## config.mk

```make
export PLATFORM = ihp-sg13g2
export DESIGN_NAME = pipeline_stage_register_flat
export DESIGN_NICKNAME = d
export VERILOG_FILES = /design/src/rtl/pipe_stage_pkg.sv /design/src/rtl/pipeline_stage_register_if.sv /design/src/rtl/pipe_stage_slot.sv /design/src/rtl/pipeline_stage_register.sv /design/src/flat_wrapper.sv
export SDC_FILE = /design/constraint.sdc
export NUM_CORES = 1
export LEC_CHECK = 0
export CORE_ASPECT_RATIO = 1.4
export CORE_MARGIN = 20
export CORE_UTILIZATION = 30
export CTS_BUF_LIST = sg13g2_buf_4 sg13g2_buf_8 sg13g2_buf_16
export CTS_CLUSTER_DIAMETER = 80
export DETAILED_ROUTE_END_ITERATION = 8
export DONT_BUFFER_PORTS = 1
export GPL_TIMING_DRIVEN = 0
export PLACE_DENSITY = 0.42
export SLEW_MARGIN = 25
export SYNTH_ARGS = -nofsm -noshare
export SYNTH_HDL_FRONTEND = slang
export SYNTH_SLANG_ARGS = --single-unit
export TNS_END_PERCENT = 30
```

## constraint.sdc

```tcl
create_clock -name CLK -period 1 [get_ports CLK]
set_input_delay 0.15 -clock CLK [delete_from_list [all_inputs] [get_ports CLK]]
set_output_delay 0.15 -clock CLK [all_outputs]
set_load 0.05 [all_outputs]
```

## src/rtl/pipe_stage_pkg.sv

```systemverilog
// Shared widths and ID/EX control field layout for the generic pipeline stage register.
// The skid option is selected with the PIPE_STAGE_SKID_EN macro; this package does not depend on it.
package pipe_stage_pkg;

  localparam int CTRL_WIDTH_DEF = 8;
  localparam int DATA_WIDTH_DEF = 96;

  localparam int IF_ID_CTRL_W  = 1;
  localparam int IF_ID_DATA_W  = 64;
  localparam int ID_EX_CTRL_W  = 8;
  localparam int ID_EX_DATA_W  = 96;
  localparam int EX_MEM_CTRL_W = 4;
  localparam int EX_MEM_DATA_W = 69;
  localparam int MEM_WB_CTRL_W = 2;
  localparam int MEM_WB_DATA_W = 69;

  // ID/EX control vector bit positions
  localparam int ID_EX_REG_WRITE  = 0;
  localparam int ID_EX_MEM_TO_REG = 1;
  localparam int ID_EX_MEM_WRITE  = 2;
  localparam int ID_EX_ALU_CTRL_L = 3;
  localparam int ID_EX_ALU_CTRL_W = 3;
  localparam int ID_EX_ALU_SRC    = 6;
  localparam int ID_EX_REG_DST    = 7;

  typedef struct packed {
    logic       reg_dst;
    logic       alu_src;
    logic [2:0] alu_ctrl;
    logic       mem_write;
    logic       mem_to_reg;
    logic       reg_write;
  } id_ex_ctrl_t;

  function automatic logic [ID_EX_CTRL_W-1:0] pack_id_ex_ctrl(input id_ex_ctrl_t c);
    logic [ID_EX_CTRL_W-1:0] v;
    v = '0;
    v[ID_EX_REG_WRITE]  = c.reg_write;
    v[ID_EX_MEM_TO_REG] = c.mem_to_reg;
    v[ID_EX_MEM_WRITE]  = c.mem_write;
    v[ID_EX_ALU_CTRL_L +: ID_EX_ALU_CTRL_W] = c.alu_ctrl;
    v[ID_EX_ALU_SRC]    = c.alu_src;
    v[ID_EX_REG_DST]    = c.reg_dst;
    return v;
  endfunction

endpackage

```

## src/rtl/pipeline_stage_register_if.sv

```systemverilog
// Valid/ready handshake bundle for one pipeline stage boundary (upstream in_*, downstream out_*).
// slave is the stage register's view; master is the surrounding pipeline's view.
interface pipeline_stage_register_if #(
  parameter int CTRL_WIDTH = 8,
  parameter int DATA_WIDTH = 96
);
  logic                  in_valid;
  logic                  in_ready;
  logic [CTRL_WIDTH-1:0] in_ctrl;
  logic [DATA_WIDTH-1:0] in_data;
  logic                  out_valid;
  logic                  out_ready;
  logic [CTRL_WIDTH-1:0] out_ctrl;
  logic [DATA_WIDTH-1:0] out_data;

  modport slave (
    input  in_valid, in_ctrl, in_data, out_ready,
    output in_ready, out_valid, out_ctrl, out_data
  );

  modport master (
    output in_valid, in_ctrl, in_data, out_ready,
    input  in_ready, out_valid, out_ctrl, out_data
  );
endinterface

```

## src/rtl/pipe_stage_slot.sv

```systemverilog
// One valid+ctrl+data holding slot. Priority: clr > load > drain.
// clr and drain zero valid and ctrl but keep data, so a bubble carries no stale control.
module pipe_stage_slot #(
  parameter int CW = 8,
  parameter int DW = 96
) (
  input  logic          clk,
  input  logic          rst_n,
  input  logic          load,
  input  logic          drain,
  input  logic          clr,
  input  logic [CW-1:0] ld_ctrl,
  input  logic [DW-1:0] ld_data,
  output logic          valid,
  output logic [CW-1:0] ctrl,
  output logic [DW-1:0] data
);

  logic          valid_d, valid_q;
  logic [CW-1:0] ctrl_d, ctrl_q;
  logic [DW-1:0] data_d, data_q;

  always_comb begin
    valid_d = valid_q;
    ctrl_d  = ctrl_q;
    data_d  = data_q;
    if (clr) begin
      valid_d = 1'b0;
      ctrl_d  = '0;
    end else if (load) begin
      valid_d = 1'b1;
      ctrl_d  = ld_ctrl;
      data_d  = ld_data;
    end else if (drain) begin
      valid_d = 1'b0;
      ctrl_d  = '0;
    end
  end

  always_ff @(posedge clk or negedge rst_n) begin
    if (!rst_n) begin
      valid_q <= 1'b0;
      ctrl_q  <= '0;
      data_q  <= '0;
    end else begin
      valid_q <= valid_d;
      ctrl_q  <= ctrl_d;
      data_q  <= data_d;
    end
  end

  assign valid = valid_q;
  assign ctrl  = ctrl_q;
  assign data  = data_q;

endmodule

```

## src/rtl/pipeline_stage_register.sv

```systemverilog
// Generic inter-stage register with valid/ready back-pressure and synchronous flush (CLR).
// Define PIPE_STAGE_SKID_EN to add a skid slot so in_ready comes from a flop instead of out_ready.
module pipeline_stage_register
  import pipe_stage_pkg::*;
#(
  parameter int CTRL_WIDTH = CTRL_WIDTH_DEF,
  parameter int DATA_WIDTH = DATA_WIDTH_DEF
) (
  input  logic CLK,
  input  logic RST,
  input  logic CLR,
  pipeline_stage_register_if.slave bus
);

  logic                  in_ready;
  logic                  accept;
  logic                  emit;
  logic                  load_m;
  logic                  drain_m;
  logic                  valid_m;
  logic [CTRL_WIDTH-1:0] ctrl_m;
  logic [DATA_WIDTH-1:0] data_m;
  logic [CTRL_WIDTH-1:0] ld_ctrl_m;
  logic [DATA_WIDTH-1:0] ld_data_m;

`ifdef PIPE_STAGE_SKID_EN
  logic                  valid_s;
  logic [CTRL_WIDTH-1:0] ctrl_s;
  logic [DATA_WIDTH-1:0] data_s;
  logic                  load_s;
  logic                  drain_s;

  assign in_ready = CLR | ~valid_s;

  always_comb begin
    accept  = bus.in_valid & in_ready & ~CLR;
    emit    = valid_m & bus.out_ready;
    // skid refill and a fresh accept into main are mutually exclusive: valid_s holds in_ready low
    load_m  = (valid_s & emit) | (accept & (~valid_m | bus.out_ready));
    drain_m = emit & ~load_m;
    load_s  = accept & valid_m & ~bus.out_ready;
    drain_s = valid_s & emit;
    ld_ctrl_m = valid_s ? ctrl_s : bus.in_ctrl;
    ld_data_m = valid_s ? data_s : bus.in_data;
  end

  pipe_stage_slot #(.CW(CTRL_WIDTH), .DW(DATA_WIDTH)) u_slot_s (
    .clk     (CLK),
    .rst_n   (RST),
    .load    (load_s),
    .drain   (drain_s),
    .clr     (CLR),
    .ld_ctrl (bus.in_ctrl),
    .ld_data (bus.in_data),
    .valid   (valid_s),
    .ctrl    (ctrl_s),
    .data    (data_s)
  );
`else
  assign in_ready = CLR | ~valid_m | bus.out_ready;

  always_comb begin
    accept    = bus.in_valid & in_ready & ~CLR;
    emit      = valid_m & bus.out_ready;
    load_m    = accept;
    drain_m   = emit & ~accept;
    ld_ctrl_m = bus.in_ctrl;
    ld_data_m = bus.in_data;
  end
`endif

  pipe_stage_slot #(.CW(CTRL_WIDTH), .DW(DATA_WIDTH)) u_slot_m (
    .clk     (CLK),
    .rst_n   (RST),
    .load    (load_m),
    .drain   (drain_m),
    .clr     (CLR),
    .ld_ctrl (ld_ctrl_m),
    .ld_data (ld_data_m),
    .valid   (valid_m),
    .ctrl    (ctrl_m),
    .data    (data_m)
  );

  assign bus.in_ready  = in_ready;
  assign bus.out_valid = valid_m;
  assign bus.out_ctrl  = ctrl_m;
  assign bus.out_data  = data_m;

endmodule

```

## src/flat_wrapper.sv

```systemverilog
// flat-port wrapper written by rule: the top's interface ports become plain ports
module pipeline_stage_register_flat import pipe_stage_pkg::*;
#(
  parameter int CTRL_WIDTH = CTRL_WIDTH_DEF,
  parameter int DATA_WIDTH = DATA_WIDTH_DEF
)
  (CLK, RST, CLR, bus_in_valid, bus_in_ctrl, bus_in_data, bus_out_ready, bus_in_ready, bus_out_valid, bus_out_ctrl, bus_out_data);
  pipeline_stage_register_if #(.CTRL_WIDTH(CTRL_WIDTH), .DATA_WIDTH(DATA_WIDTH)) bus_i ();
  input  logic CLK;
  input  logic RST;
  input  logic CLR;
  input wire logic [$bits(bus_i.in_valid)-1:0] bus_in_valid;
  input wire logic [$bits(bus_i.in_ctrl)-1:0] bus_in_ctrl;
  input wire logic [$bits(bus_i.in_data)-1:0] bus_in_data;
  input wire logic [$bits(bus_i.out_ready)-1:0] bus_out_ready;
  output wire logic [$bits(bus_i.in_ready)-1:0] bus_in_ready;
  output wire logic [$bits(bus_i.out_valid)-1:0] bus_out_valid;
  output wire logic [$bits(bus_i.out_ctrl)-1:0] bus_out_ctrl;
  output wire logic [$bits(bus_i.out_data)-1:0] bus_out_data;
  assign bus_i.in_valid = bus_in_valid;
  assign bus_i.in_ctrl = bus_in_ctrl;
  assign bus_i.in_data = bus_in_data;
  assign bus_i.out_ready = bus_out_ready;
  assign bus_in_ready = bus_i.in_ready;
  assign bus_out_valid = bus_i.out_valid;
  assign bus_out_ctrl = bus_i.out_ctrl;
  assign bus_out_data = bus_i.out_data;
  pipeline_stage_register #(.CTRL_WIDTH(CTRL_WIDTH), .DATA_WIDTH(DATA_WIDTH)) u_core (.CLK(CLK), .RST(RST), .CLR(CLR), .bus(bus_i));
endmodule
```

==> results by group, run 1 <==
Routing
  – Drt first-iter violations: around 130
  – Post-detailed-route DRC marker count: 0
  – Detail-routed via count per cell: ~6
  – Router iterations before antenna repair: 4
  – Routed wire length: between 15 and 20 mm
  – Post-detailed-route count of antenna-violating nets: 0
  – Average detailed-routed wire length per instance: roughly 44 um
  – Vias post-DR: between 2,000 and 2,500

Global routing
  – Vias in the first global route: 2,875
  – Total overflow reported by the global router: 0
  – Total routing usage reported by global routing: 0.0610
  – First-pass GRT wire length: around 25 mm
  – Antenna violations before repair: 0
  – Largest net degree at the start of global routing: 100

Synth
  – Sequential fraction of the synthesis area: 0.688
  – Synth Register Bits: 105
  – Mapped Avg Cell Area: about 30 sq um
  – Yosys warning total: 1
  – Gate count of the mapped netlist: around 250
  – Number of distinct standard cells referenced by the synthesized netlist: 12
  – Most area-hungry cell type in the Yosys netlist: sg13g2_dfrbpq_1
  – Netlist area before placement: ~7500 sq um
  – Top-area cell type share of the netlist area: 0.688
  – Biggest area contributors in the synthesized netlist: sg13g2_dfrbpq_1 69%, sg13g2_mux2_1 24%, sg13g2_buf_8 3.2%
  – Number of nets in the synthesized netlist: between 300 and 400

Floorplan
  – Area enclosed by the die boundary: about 39,000 sq um
  – Number of well taps: 0
  – Top-level I/O count: ~220
  – Number of standard-cell rows in the floorplan: between 40 and 50
  – Initial core utilization: 0.310
  – Core Box Area: approximately 24,000 sq um
  – Die Y-Extent: around 230 um
  – Die X-Extent: between 150 and 200 um

Timing
  – Hold violation total from the final report: 20
  – Tightest hold margin: -33.9 ps
  – Crit path setup slack, layout: -218 ps
  – Max-fanout violation count: 2
  – Slew @ Worst Pin: 666 ps
  – Time the final worst path needs with I/O delays and setup: 1220 ps
  – Relative slew slack: 0.734
  – Ratio of final minimum period to clock period: 1.22
  – Number of pins exceeding their max-slew limit in the final report: 0
  – Final number of setup-violating endpoints: 77
  – Setup repair after global routing missed its margin: yes
  – Maximum achievable frequency: slightly above 800 MHz
  – Final sum of negative setup slack: -6500 ps
  – Final Skew: about 17 ps

Clock tree
  – Root Driver: sg13g2_buf_8
  – CTS Buf Count: 17
  – Register clock-pin slew on the reported worst setup and hold paths: 30 ps
  – CTS sink count: roughly 110
  – Clock latency of the later-clocked register in the worst-skew pair: ~300 ps
  – Worst-case clock buffer depth: 2
  – Clock tree from TritonCTS: done
  – CTS H-Tree Depth: 4

Placed design
  – Port Buffers: 0
  – Pre-CTS WS: -704 ps
  – Placed wire-length estimate after detailed placement: ~12 mm
  – Number of placed instances with taps included: between 200 and 300
  – Final Wtd Congestion: approximately 0.59

Critical path
  – Worst-path maximum fanout: 3
  – Worst Setup SP: u_core.u_slot_m.valid
  – Startpoint type of the worst setup path: flop
  – WS Path Type: reg2out
  – Startpoint of the lowest-slack register-to-register path: u_core.u_slot_m.valid
  – CP required: 850 ps
  – Worst endpoint data arrival time: approximately 1100 ps
  – Endpoint type of the worst setup path: primary output

Layout
  – Fraction of layout instances using a drive strength above 1: 0.119
  – Post-route non-filler standard cell count: just over 400
  – Total number of nets in the final design: 501
  – Filler cell count in the final layout: 1,275
  – Antenna fix cells: 0
  – Area growth from synthesis to final layout: 43.6%
  – Utilization after layout: 0.445

Pwr
  – Power density over the cells: 1170 nW/um^2
  – Leakage power summed over all cells: around 0.97 uW
  – Total power: around 13,000 uW
  – Max rail drop VDD: roughly 9.5 mV

Outcome
  – Outcome: finished with violations
  – Violated checks: hold timing, fanout limit, setup timing

Worst hold path
  – Hold crit path type: in2async

Flow run
  – Count of max-cap constraint violations: 0
[worst paths after layout]
kind / endpoint / slack [ps] / cells after the start
max in group asynchronous: u_core.u_slot_m.data[47] / 40 / 1
min in group CLK: u_core.u_slot_m.ctrl[1] / 10 / 2
worst min-delay path: u_core.u_slot_m.data[40] / -30 / 0
worst max register to register: u_core.u_slot_m.data[76] / -170 / 8
worst min register to register: u_core.u_slot_m.ctrl[4] / 470 / 2
worst max-delay path: bus_in_ready / -220 / 4
[logic make-up (layout without fill, tap and decap cells)]
group           after synthesis  count (layout)  synth area share
buf+inv                      15             174            0.0413
mux                          97              97             0.235
flops                       105             105             0.688
simple gates                 20              20            0.0243
compound gates                9               9            0.0109
[layer usage]
metal,GRT usage,vias up,wire [um]
Metal3,0.0991,14,8100
Metal4,0,0,17
Metal1,-,1257,-
Metal5,0,-,0
Metal2,0.151,1206,9550
[flip-flops by register name, summed over array words and instances (netlist names)]
name and cells:
u_core.u_slot_m.ctrl 8, u_core.u_slot_m.data 96, u_core.u_slot_m.valid 1
[worst max-delay path, cell delays in order (launching register included)]
cell             delay [ps]
sg13g2_dfrbpq_2         270
sg13g2_nand2b_1         110
sg13g2_buf_2            100
sg13g2_buf_8             70
sg13g2_or2_2            210
[cells in the final DEF, fill, tap and decap left out]
cell type             count
sg13g2_or2_2              1
sg13g2_nand2b_1           9
sg13g2_nand3_1            8
sg13g2_dlygate4sd3_1    106
sg13g2_buf_2              3
sg13g2_and2_2             1
sg13g2_dfrbpq_2           1
sg13g2_dfrbpq_1         104
sg13g2_inv_1             16
sg13g2_nor2b_1            1
sg13g2_buf_1              7
sg13g2_a21oi_1            9
sg13g2_buf_8              8
sg13g2_buf_4              2
sg13g2_buf_16            32
sg13g2_mux2_1            97
[repair_timing]
item                                   CTS  global route
endpoints found under the hold margin  111            27
pin swaps                                2             2
setup endpoints to repair               85           101
hold buffers                           101             5
resized for setup                       56             1
setup buffers                            7             1
[power by group]
| group | internal, uW | total [uW] | switching [uW] |
|---|---|---|---|
| registers | 6450 | 7890 | 1440 |
| clock network | 2440 | 3720 | 1270 |
| logic | 755 | 999 | 244 |
| total | 9640 | 12600 | 2960 |
[layout make-up]
| cell class | instances | area (sq um) | share of cell area |
|---|---|---|---|
| repair buffers | 127 | 2320 | 0.216 |
| clock inverters | 15 | 81.6 | 0.00760 |
| inverters | 1 | 5.44 | 0.000507 |
| flip-flops and latches | 105 | 5150 | 0.479 |
| multi-input cells | 126 | 2030 | 0.189 |
| clock buffers | 17 | 749 | 0.0698 |
| plain buffers | 14 | 414 | 0.0385 |
[synth_stat cells]
library cell	instances
sg13g2_nand2b_1	9
sg13g2_buf_16	1
sg13g2_or2_1	1
sg13g2_a21oi_1	9
sg13g2_dfrbpq_1	105
sg13g2_buf_1	3
sg13g2_and2_1	1
sg13g2_nand3_1	8
sg13g2_inv_1	1
sg13g2_nor2b_1	1
sg13g2_buf_8	10
sg13g2_mux2_1	97
[per-stage QoR]
stage	hold WS, ps	area [sq um]
CTS	-20.6	10600
global route	-0.712	10700
detailed placement	270	7570
floorplan	247	7480
global placement	268	7480
finish	-33.9	10700
Note: power is estimated with default switching activity, not from simulation.
==> inputs of run 2 (changes only) <==
==> constraint.sdc (replaced) <==
create_clock -name CLK -period 1.2 [get_ports CLK]
set_input_delay 0.18 -clock CLK [delete_from_list [all_inputs] [get_ports CLK]]
set_output_delay 0.18 -clock CLK [all_outputs]
set_load 0.05 [all_outputs]
==> run 2 against run 1 <==
The flow finishes with violations (hold timing, fanout limit). Via count shrank 1.6%. Power shrank 18%. Hold slack gained 22 ps. Largest cell class unchanged. Clock power shrank 19%. Cell count shrank 2.7%. Core utilization shrank 1.7 points.
==> results by group, run 2 (synthesis gave the netlist of run 1 again) <==
Routing
  – Vias post-DR: roughly 2,400
  – Post-route Metal2 wirelength: slightly above 9 mm
  – Post-detailed-route DRC marker count: 0
  – Wire length on Metal3: 7.75 mm
  – Router iterations before antenna repair: 4
  – Routed wire length: 17.0 mm
  – Detail-routed via count per cell: a little over 6
  – Drt first-iter violations: roughly 80
  – Average detailed-routed wire length per instance: ~43 um
  – Amount of wire on Metal4 after detailed routing: around 12 um
  – Post-detailed-route count of antenna-violating nets: 0

Critical path
  – Worst Setup SP: u_core.u_slot_m.valid
  – Sum of buffers and inverters on the critical path: 1
  – Critical Path Slowest Stage Cell: sg13g2_dfrbpq_2
  – Reg-to-reg critical path endpoint: u_core.u_slot_m.data[53]
  – FF-to-FF setup slack: 60 ps
  – Endpoint type of the worst setup path: primary output
  – Length in cells of the worst reg-to-reg path: 8
  – Startpoint of the lowest-slack register-to-register path: u_core.u_slot_m.valid
  – Worst-path maximum fanout: 3
  – Family with the most delay on the worst path: simple AND/OR/NAND/NOR gates
  – Depth of the critical timing path with buffers and inverters included: 3
  – Startpoint type of the worst setup path: flop
  – Worst setup path endpoint: bus_in_ready
  – CP required: slightly above 1000 ps
  – Slowest Stage Delay on Critical Path: between 200 and 300 ps
  – Worst endpoint data arrival time: slightly below 1000 ps
  – Cells along the critical path: nand2b_1 > buf_2 > or2_2
  – WS Path Type: reg2out

Pwr
  – Power share of the clock group: 0.292
  – Power dissipated by switching net loads: 2380 uW
  – Leakage power summed over all cells: a little under 1 uW
  – Power density over the cells: around 1000 nW/um^2
  – Combinational share of power: 0.072
  – Register share of total power: 0.636
  – Internal power of the cells: 7960 uW
  – Max rail drop VDD: 4.76 mV
  – Switch share: 0.230

Clock tree
  – CTS sink count: roughly 110
  – CTS Buf Count: 17
  – Clock tree from TritonCTS: done
  – Worst-case clock buffer depth: 2
  – Clock latency of the later-clocked register in the worst-skew pair: ~300 ps
  – Root Driver: sg13g2_buf_8
  – Register clock-pin slew on the reported worst setup and hold paths: around 30 ps
  – CTS H-Tree Depth: 4

Placed design
  – Port Buffers: 0
  – Final Wtd Congestion: ~0.6
  – Placed wire-length estimate after detailed placement: ~13 mm

Layout
  – Area growth from synthesis to final layout: 38.2%
  – Fraction of layout instances using a drive strength above 1: 0.109
  – Most common library cell in the layout ignoring fill and taps: sg13g2_dfrbpq_1
  – Most frequent cells in the layout: 104 x sg13g2_dfrbpq_1, 102 x sg13g2_dlygate4sd3_1, 97 x sg13g2_mux2_1
  – Max FFs per register: 96
  – Total number of nets in the final design: 498
  – Antenna fix cells: 0
  – Utilization after layout: 0.428

Floorplan
  – Die X-Extent: 173 um
  – Die Y-Extent: between 200 and 250 um
  – Area enclosed by the die boundary: about 39,000 sq um
  – Number of well taps: 0
  – Core Box Area: ~24,000 sq um
  – Number of standard-cell rows in the floorplan: 48
  – Top-level I/O count: 215
  – Initial core utilization: 0.310

Global routing
  – Total overflow reported by the global router: 0
  – First-pass GRT wire length: 23.8 mm
  – Largest net degree at the start of global routing: between 100 and 150
  – Vias in the first global route: between 2,000 and 3,000
  – Antenna violations before repair: 0
  – Total routing usage reported by global routing: 0.0579

Timing
  – Hold violation total from the final report: 3
  – Final number of setup-violating endpoints: 0
  – Setup repair after global routing missed its margin: yes
  – Maximum achievable frequency: 856 MHz
  – Final Skew: roughly 5.7 ps
  – Time the final worst path needs with I/O delays and setup: roughly 1200 ps
  – Tightest hold margin: -12.1 ps
  – Number of pins exceeding their max-slew limit in the final report: 0
  – Final sum of negative setup slack: 0 ps
  – Ratio of final minimum period to clock period: 0.974
  – Max-fanout violation count: 1
  – Relative slew slack: 0.885
  – Slew @ Worst Pin: about 290 ps

Flow run
  – Count of max-cap constraint violations: 0

Worst hold path
  – Hold crit path type: in2async

Outcome
  – Outcome: finished with violations
  – Violated checks: hold timing, fanout limit
-- run 2: cell count changes in the layout (fill, tap and decap cells not counted) --
| cell | change |
|---|---|
| sg13g2_and2_1 | +1 |
| sg13g2_and2_2 | -1 |
| sg13g2_buf_1 | +5 |
| sg13g2_buf_16 | -9 |
| sg13g2_buf_2 | +3 |
| sg13g2_buf_8 | +2 |
| sg13g2_dlygate4sd3_1 | -4 |
| sg13g2_inv_1 | -8 |
-- run 2: power groups by stage --
stage,clock network (uW),registers [uW],logic [uW]
floorplan,0,6460,426
global route,3220,6630,807
CTS,3100,6590,681
finish,3020,6570,746
global placement,0,6630,472
detailed placement,0,6620,495
-- run 2: layout make-up --
type	instances	area, sq um
Buffer	14	348
Clock buffer	17	749
Clock inverter	7	38.1
Fill cell	1316	13800
Inverter	1	5.44
Multi-Input combinational cell	126	2020
Sequential cell	105	5150
Timing Repair Buffer	124	2020
-- run 2: metal layers --
layer   part of all wire  GRT usage
Metal2              0.54      0.144
Metal3              0.45     0.0937
Metal4           0.00070          0
Metal5                 0          0
-- run 2: worst min-delay path by stage --
stage                                from                        to  slack [ps]  cells past startpoint
after CTS                             RST   u_core.u_slot_m.data[2]        0.06                      0
after detailed placement   bus_in_ctrl[0]   u_core.u_slot_m.ctrl[0]         290                      2
after global placement     bus_in_ctrl[0]   u_core.u_slot_m.ctrl[0]         290                      2
after floorplan                       RST   u_core.u_slot_m.ctrl[0]         280                      0
final                                 RST   u_core.u_slot_m.data[7]         -10                      0
after global routing      bus_in_data[85]  u_core.u_slot_m.data[85]          -9                      1
-- run 2: repair_timing --
action,in CTS,in global routing
endpoints found under the hold margin,81,21
setup buffers,2,8
pin swaps,1,1
resized for setup,23,11
hold buffers,81,21
setup endpoints to repair,85,57
-- run 2: metrics by stage --
| stage | cells | cell area [sq um] | power [uW] | setup slack (ps) |
|---|---|---|---|---|
| 2_1_floorplan | 246 | 7480 | 6890 | 185 |
| 3_3_place_gp | 246 | 7480 | 7100 | 57.4 |
| 3_5_place_dp | 259 | 7570 | 7110 | -586 |
| 4_1_cts | 366 | 9810 | 10400 | -51.7 |
| 5_1_grt | 394 | 10300 | 10700 | -34.3 |
| 6_report | 394 | 10300 | 10300 | 31.6 |
==> inputs of run 3 (changes only) <==
--- a/config.mk
+++ b/config.mk
@@ -5,15 +5,15 @@
 export SDC_FILE = /design/constraint.sdc
 export NUM_CORES = 1
 export LEC_CHECK = 0
+export CAP_MARGIN = 20
 export CORE_ASPECT_RATIO = 1.4
-export CORE_MARGIN = 20
-export CORE_UTILIZATION = 30
+export CORE_UTILIZATION = 60
 export CTS_BUF_LIST = sg13g2_buf_4 sg13g2_buf_8 sg13g2_buf_16
 export CTS_CLUSTER_DIAMETER = 80
 export DETAILED_ROUTE_END_ITERATION = 8
 export DONT_BUFFER_PORTS = 1
 export GPL_TIMING_DRIVEN = 0
-export PLACE_DENSITY = 0.42
+export PLACE_DENSITY = 0.78
 export SLEW_MARGIN = 25
 export SYNTH_ARGS = -nofsm -noshare
 export SYNTH_HDL_FRONTEND = slang
==> run 3 against run 2 <==
Non-clock buffer count increased by 9. Sequential share of layout area decreased by 1.5 points. The flow finishes with violations (hold timing, fanout limit, setup timing). Register-to-register slack got worse by 120 ps. Cell area increased by 3.1%. Largest cell class unchanged. First-iteration DRC count increased by 84%.
==> results by group, run 3 (synthesis gave the netlist of run 1 again) <==
Pwr
  – Max rail drop VDD: roughly 7.2 mV
  – Internal power of the cells: 8030 uW
  – Power density over the cells: ~990 nW/um^2
  – Combinational share of power: 0.080
  – Leakage power summed over all cells: 0.228 uW
  – Power dissipated by switching net loads: about 2500 uW
  – Switch share: 0.235
  – Register share of total power: 0.628
  – Power share of the clock group: 0.292

Critical path
  – Startpoint of the lowest-slack register-to-register path: u_core.u_slot_m.valid
  – Length in cells of the worst reg-to-reg path: 9
  – FF-to-FF setup slack: -60 ps
  – Endpoint type of the worst setup path: primary output
  – CP required: ~1000 ps
  – Reg-to-reg critical path endpoint: u_core.u_slot_m.data[76]
  – WS Path Type: reg2out
  – Worst endpoint data arrival time: roughly 1200 ps
  – Worst Setup SP: u_core.u_slot_m.valid
  – Startpoint type of the worst setup path: flop
  – Worst-path maximum fanout: 3

Clock tree
  – Root Driver: sg13g2_buf_4
  – CTS Buf Count: 17
  – CTS sink count: between 100 and 150
  – Worst-case clock buffer depth: 2
  – Clock latency of the later-clocked register in the worst-skew pair: roughly 450 ps
  – Clock tree from TritonCTS: done
  – Register clock-pin slew on the reported worst setup and hold paths: around 40 ps
  – CTS H-Tree Depth: 4

Routing
  – DR top layer: Metal4
  – Amount of wire on Metal4 after detailed routing: 492 um
  – Average detailed-routed wire length per instance: 47.4 um
  – Post-route Metal2 wirelength: 11.9 mm
  – Detail-routed via count per cell: 6.72
  – Post-detailed-route DRC marker count: 0
  – Post-detailed-route count of antenna-violating nets: 0
  – Drt first-iter violations: 145
  – Vias post-DR: approximately 2,700
  – Wire length on Metal3: roughly 6.7 mm
  – Router iterations before antenna repair: 4
  – Routed wire length: 19.1 mm

Floorplan
  – Initial core utilization: 0.621
  – Die X-Extent: 129 um
  – Core Box Area: about 12,000 sq um
  – Die Y-Extent: around 170 um
  – Area enclosed by the die boundary: 21,600 sq um
  – Number of well taps: 0
  – Top-level I/O count: ~220
  – Number of standard-cell rows in the floorplan: 34

Global routing
  – Largest net degree at the start of global routing: approximately 110
  – First-pass GRT wire length: approximately 26 mm
  – Vias in the first global route: roughly 2,700
  – Total overflow reported by the global router: 0
  – Total routing usage reported by global routing: 0.113
  – Antenna violations before repair: 0

Layout
  – Total number of nets in the final design: between 500 and 600
  – Fraction of layout instances using a drive strength above 1: 0.127
  – Antenna fix cells: 0
  – Most common library cell in the layout ignoring fill and taps: sg13g2_dlygate4sd3_1
  – Max FFs per register: 96
  – Area growth from synthesis to final layout: 42.4%
  – Most frequent cells in the layout: 106 x sg13g2_dlygate4sd3_1, 104 x sg13g2_dfrbpq_1, 97 x sg13g2_mux2_1
  – Utilization after layout: 0.885

Worst hold path
  – Hold crit path type: in2async

Timing
  – Tightest hold margin: -170 ps
  – Setup repair after global routing missed its margin: yes
  – Final Skew: around 6 ps
  – Number of pins exceeding their max-slew limit in the final report: 0
  – Final sum of negative setup slack: -1160 ps
  – Final number of setup-violating endpoints: 39
  – Max-fanout violation count: 1
  – Maximum achievable frequency: 704 MHz
  – Hold violation total from the final report: roughly 110
  – Ratio of final minimum period to clock period: 1.18
  – Crit path setup slack, layout: -220 ps
  – Slew @ Worst Pin: around 320 ps
  – Relative slew slack: 0.872
  – Time the final worst path needs with I/O delays and setup: ~1400 ps

Flow run
  – Count of max-cap constraint violations: 0

Placed design
  – Placed wire-length estimate after detailed placement: about 11 mm
  – Port Buffers: 0
  – Final Wtd Congestion: approximately 0.56

Outcome
  – Violated checks: hold timing, fanout limit, setup timing
  – Outcome: finished with violations
## run 3: cell count changes in the layout (fill, tap and decap cells not counted)
cell | before | now
sg13g2_dlygate4sd2_1 | 0 | 1
sg13g2_buf_16 | 23 | 28
sg13g2_dlygate4sd3_1 | 102 | 106
sg13g2_and2_2 | 0 | 1
sg13g2_buf_4 | 2 | 4
sg13g2_buf_1 | 12 | 9
sg13g2_and2_1 | 1 | 0
## run 3: power groups by stage
stage          sequential (uW)  clock [uW]  combinational [uW]
5_1_grt                   6640        3210                 890
3_3_place_gp              6610           0                 459
2_1_floorplan             6460           0                 426
4_1_cts                   6570        3060                 731
6_report                  6600        3070                 846
3_5_place_dp              6610           0                 485
## run 3: per-stage QoR
step / std cells / instance area [sq um] / hold slack (ps) / total power [uW] / setup WS (ps)
after global routing: 403 / 10600 / -185 / 10700 / -289
after CTS: 387 / 10200 / -155 / 10400 / -187
after detailed placement: 259 / 7570 / 302 / 7100 / -451
final: 403 / 10600 / -170 / 10500 / -220
after floorplan: 246 / 7480 / 277 / 6890 / 185
after global placement: 246 / 7480 / 296 / 7070 / 95.6
## run 3: repair_timing
action	CTS	global route
pin swaps	1	0
setup endpoints to repair	85	82
resized for setup	28	27
hold buffers	101	7
endpoints found under the hold margin	210	112
setup buffers	3	10
## run 3: worst max-delay path by stage
stage	endpoint	slack, ps	cells after the start
final	bus_in_ready	-220	4
after global routing	bus_in_ready	-290	4
after CTS	bus_in_ready	-190	4
after detailed placement	u_core.u_slot_m.data[71]	-450	8
after global placement	u_core.u_slot_m.data[76]	100	6
after floorplan	u_core.u_slot_m.data[48]	180	6
## run 3: layout make-up
| class | count | area [sq um] |
|---|---|---|
| repair buffers | 133 | 2280 |
| plain buffers | 14 | 414 |
| clock inverters | 7 | 38.1 |
| flip-flops and latches | 105 | 5150 |
| multi-input cells | 126 | 2030 |
| fillers | 270 | 1380 |
| clock buffers | 17 | 740 |
| inverters | 1 | 5.44 |
## run 3: layer usage
layer   GRT usage  vias to the layer above
Metal2      0.326                     1378
Metal1          -                     1267
Metal3      0.141                       63
Metal5          0                        -
Metal4    0.00479                        0
## run 3: worst max-delay path, stage by stage, from the launching register on
cell and delay, ps:
sg13g2_dfrbpq_2 280, sg13g2_nand2b_1 110, sg13g2_buf_2 110, sg13g2_buf_8 80
sg13g2_or2_2 210
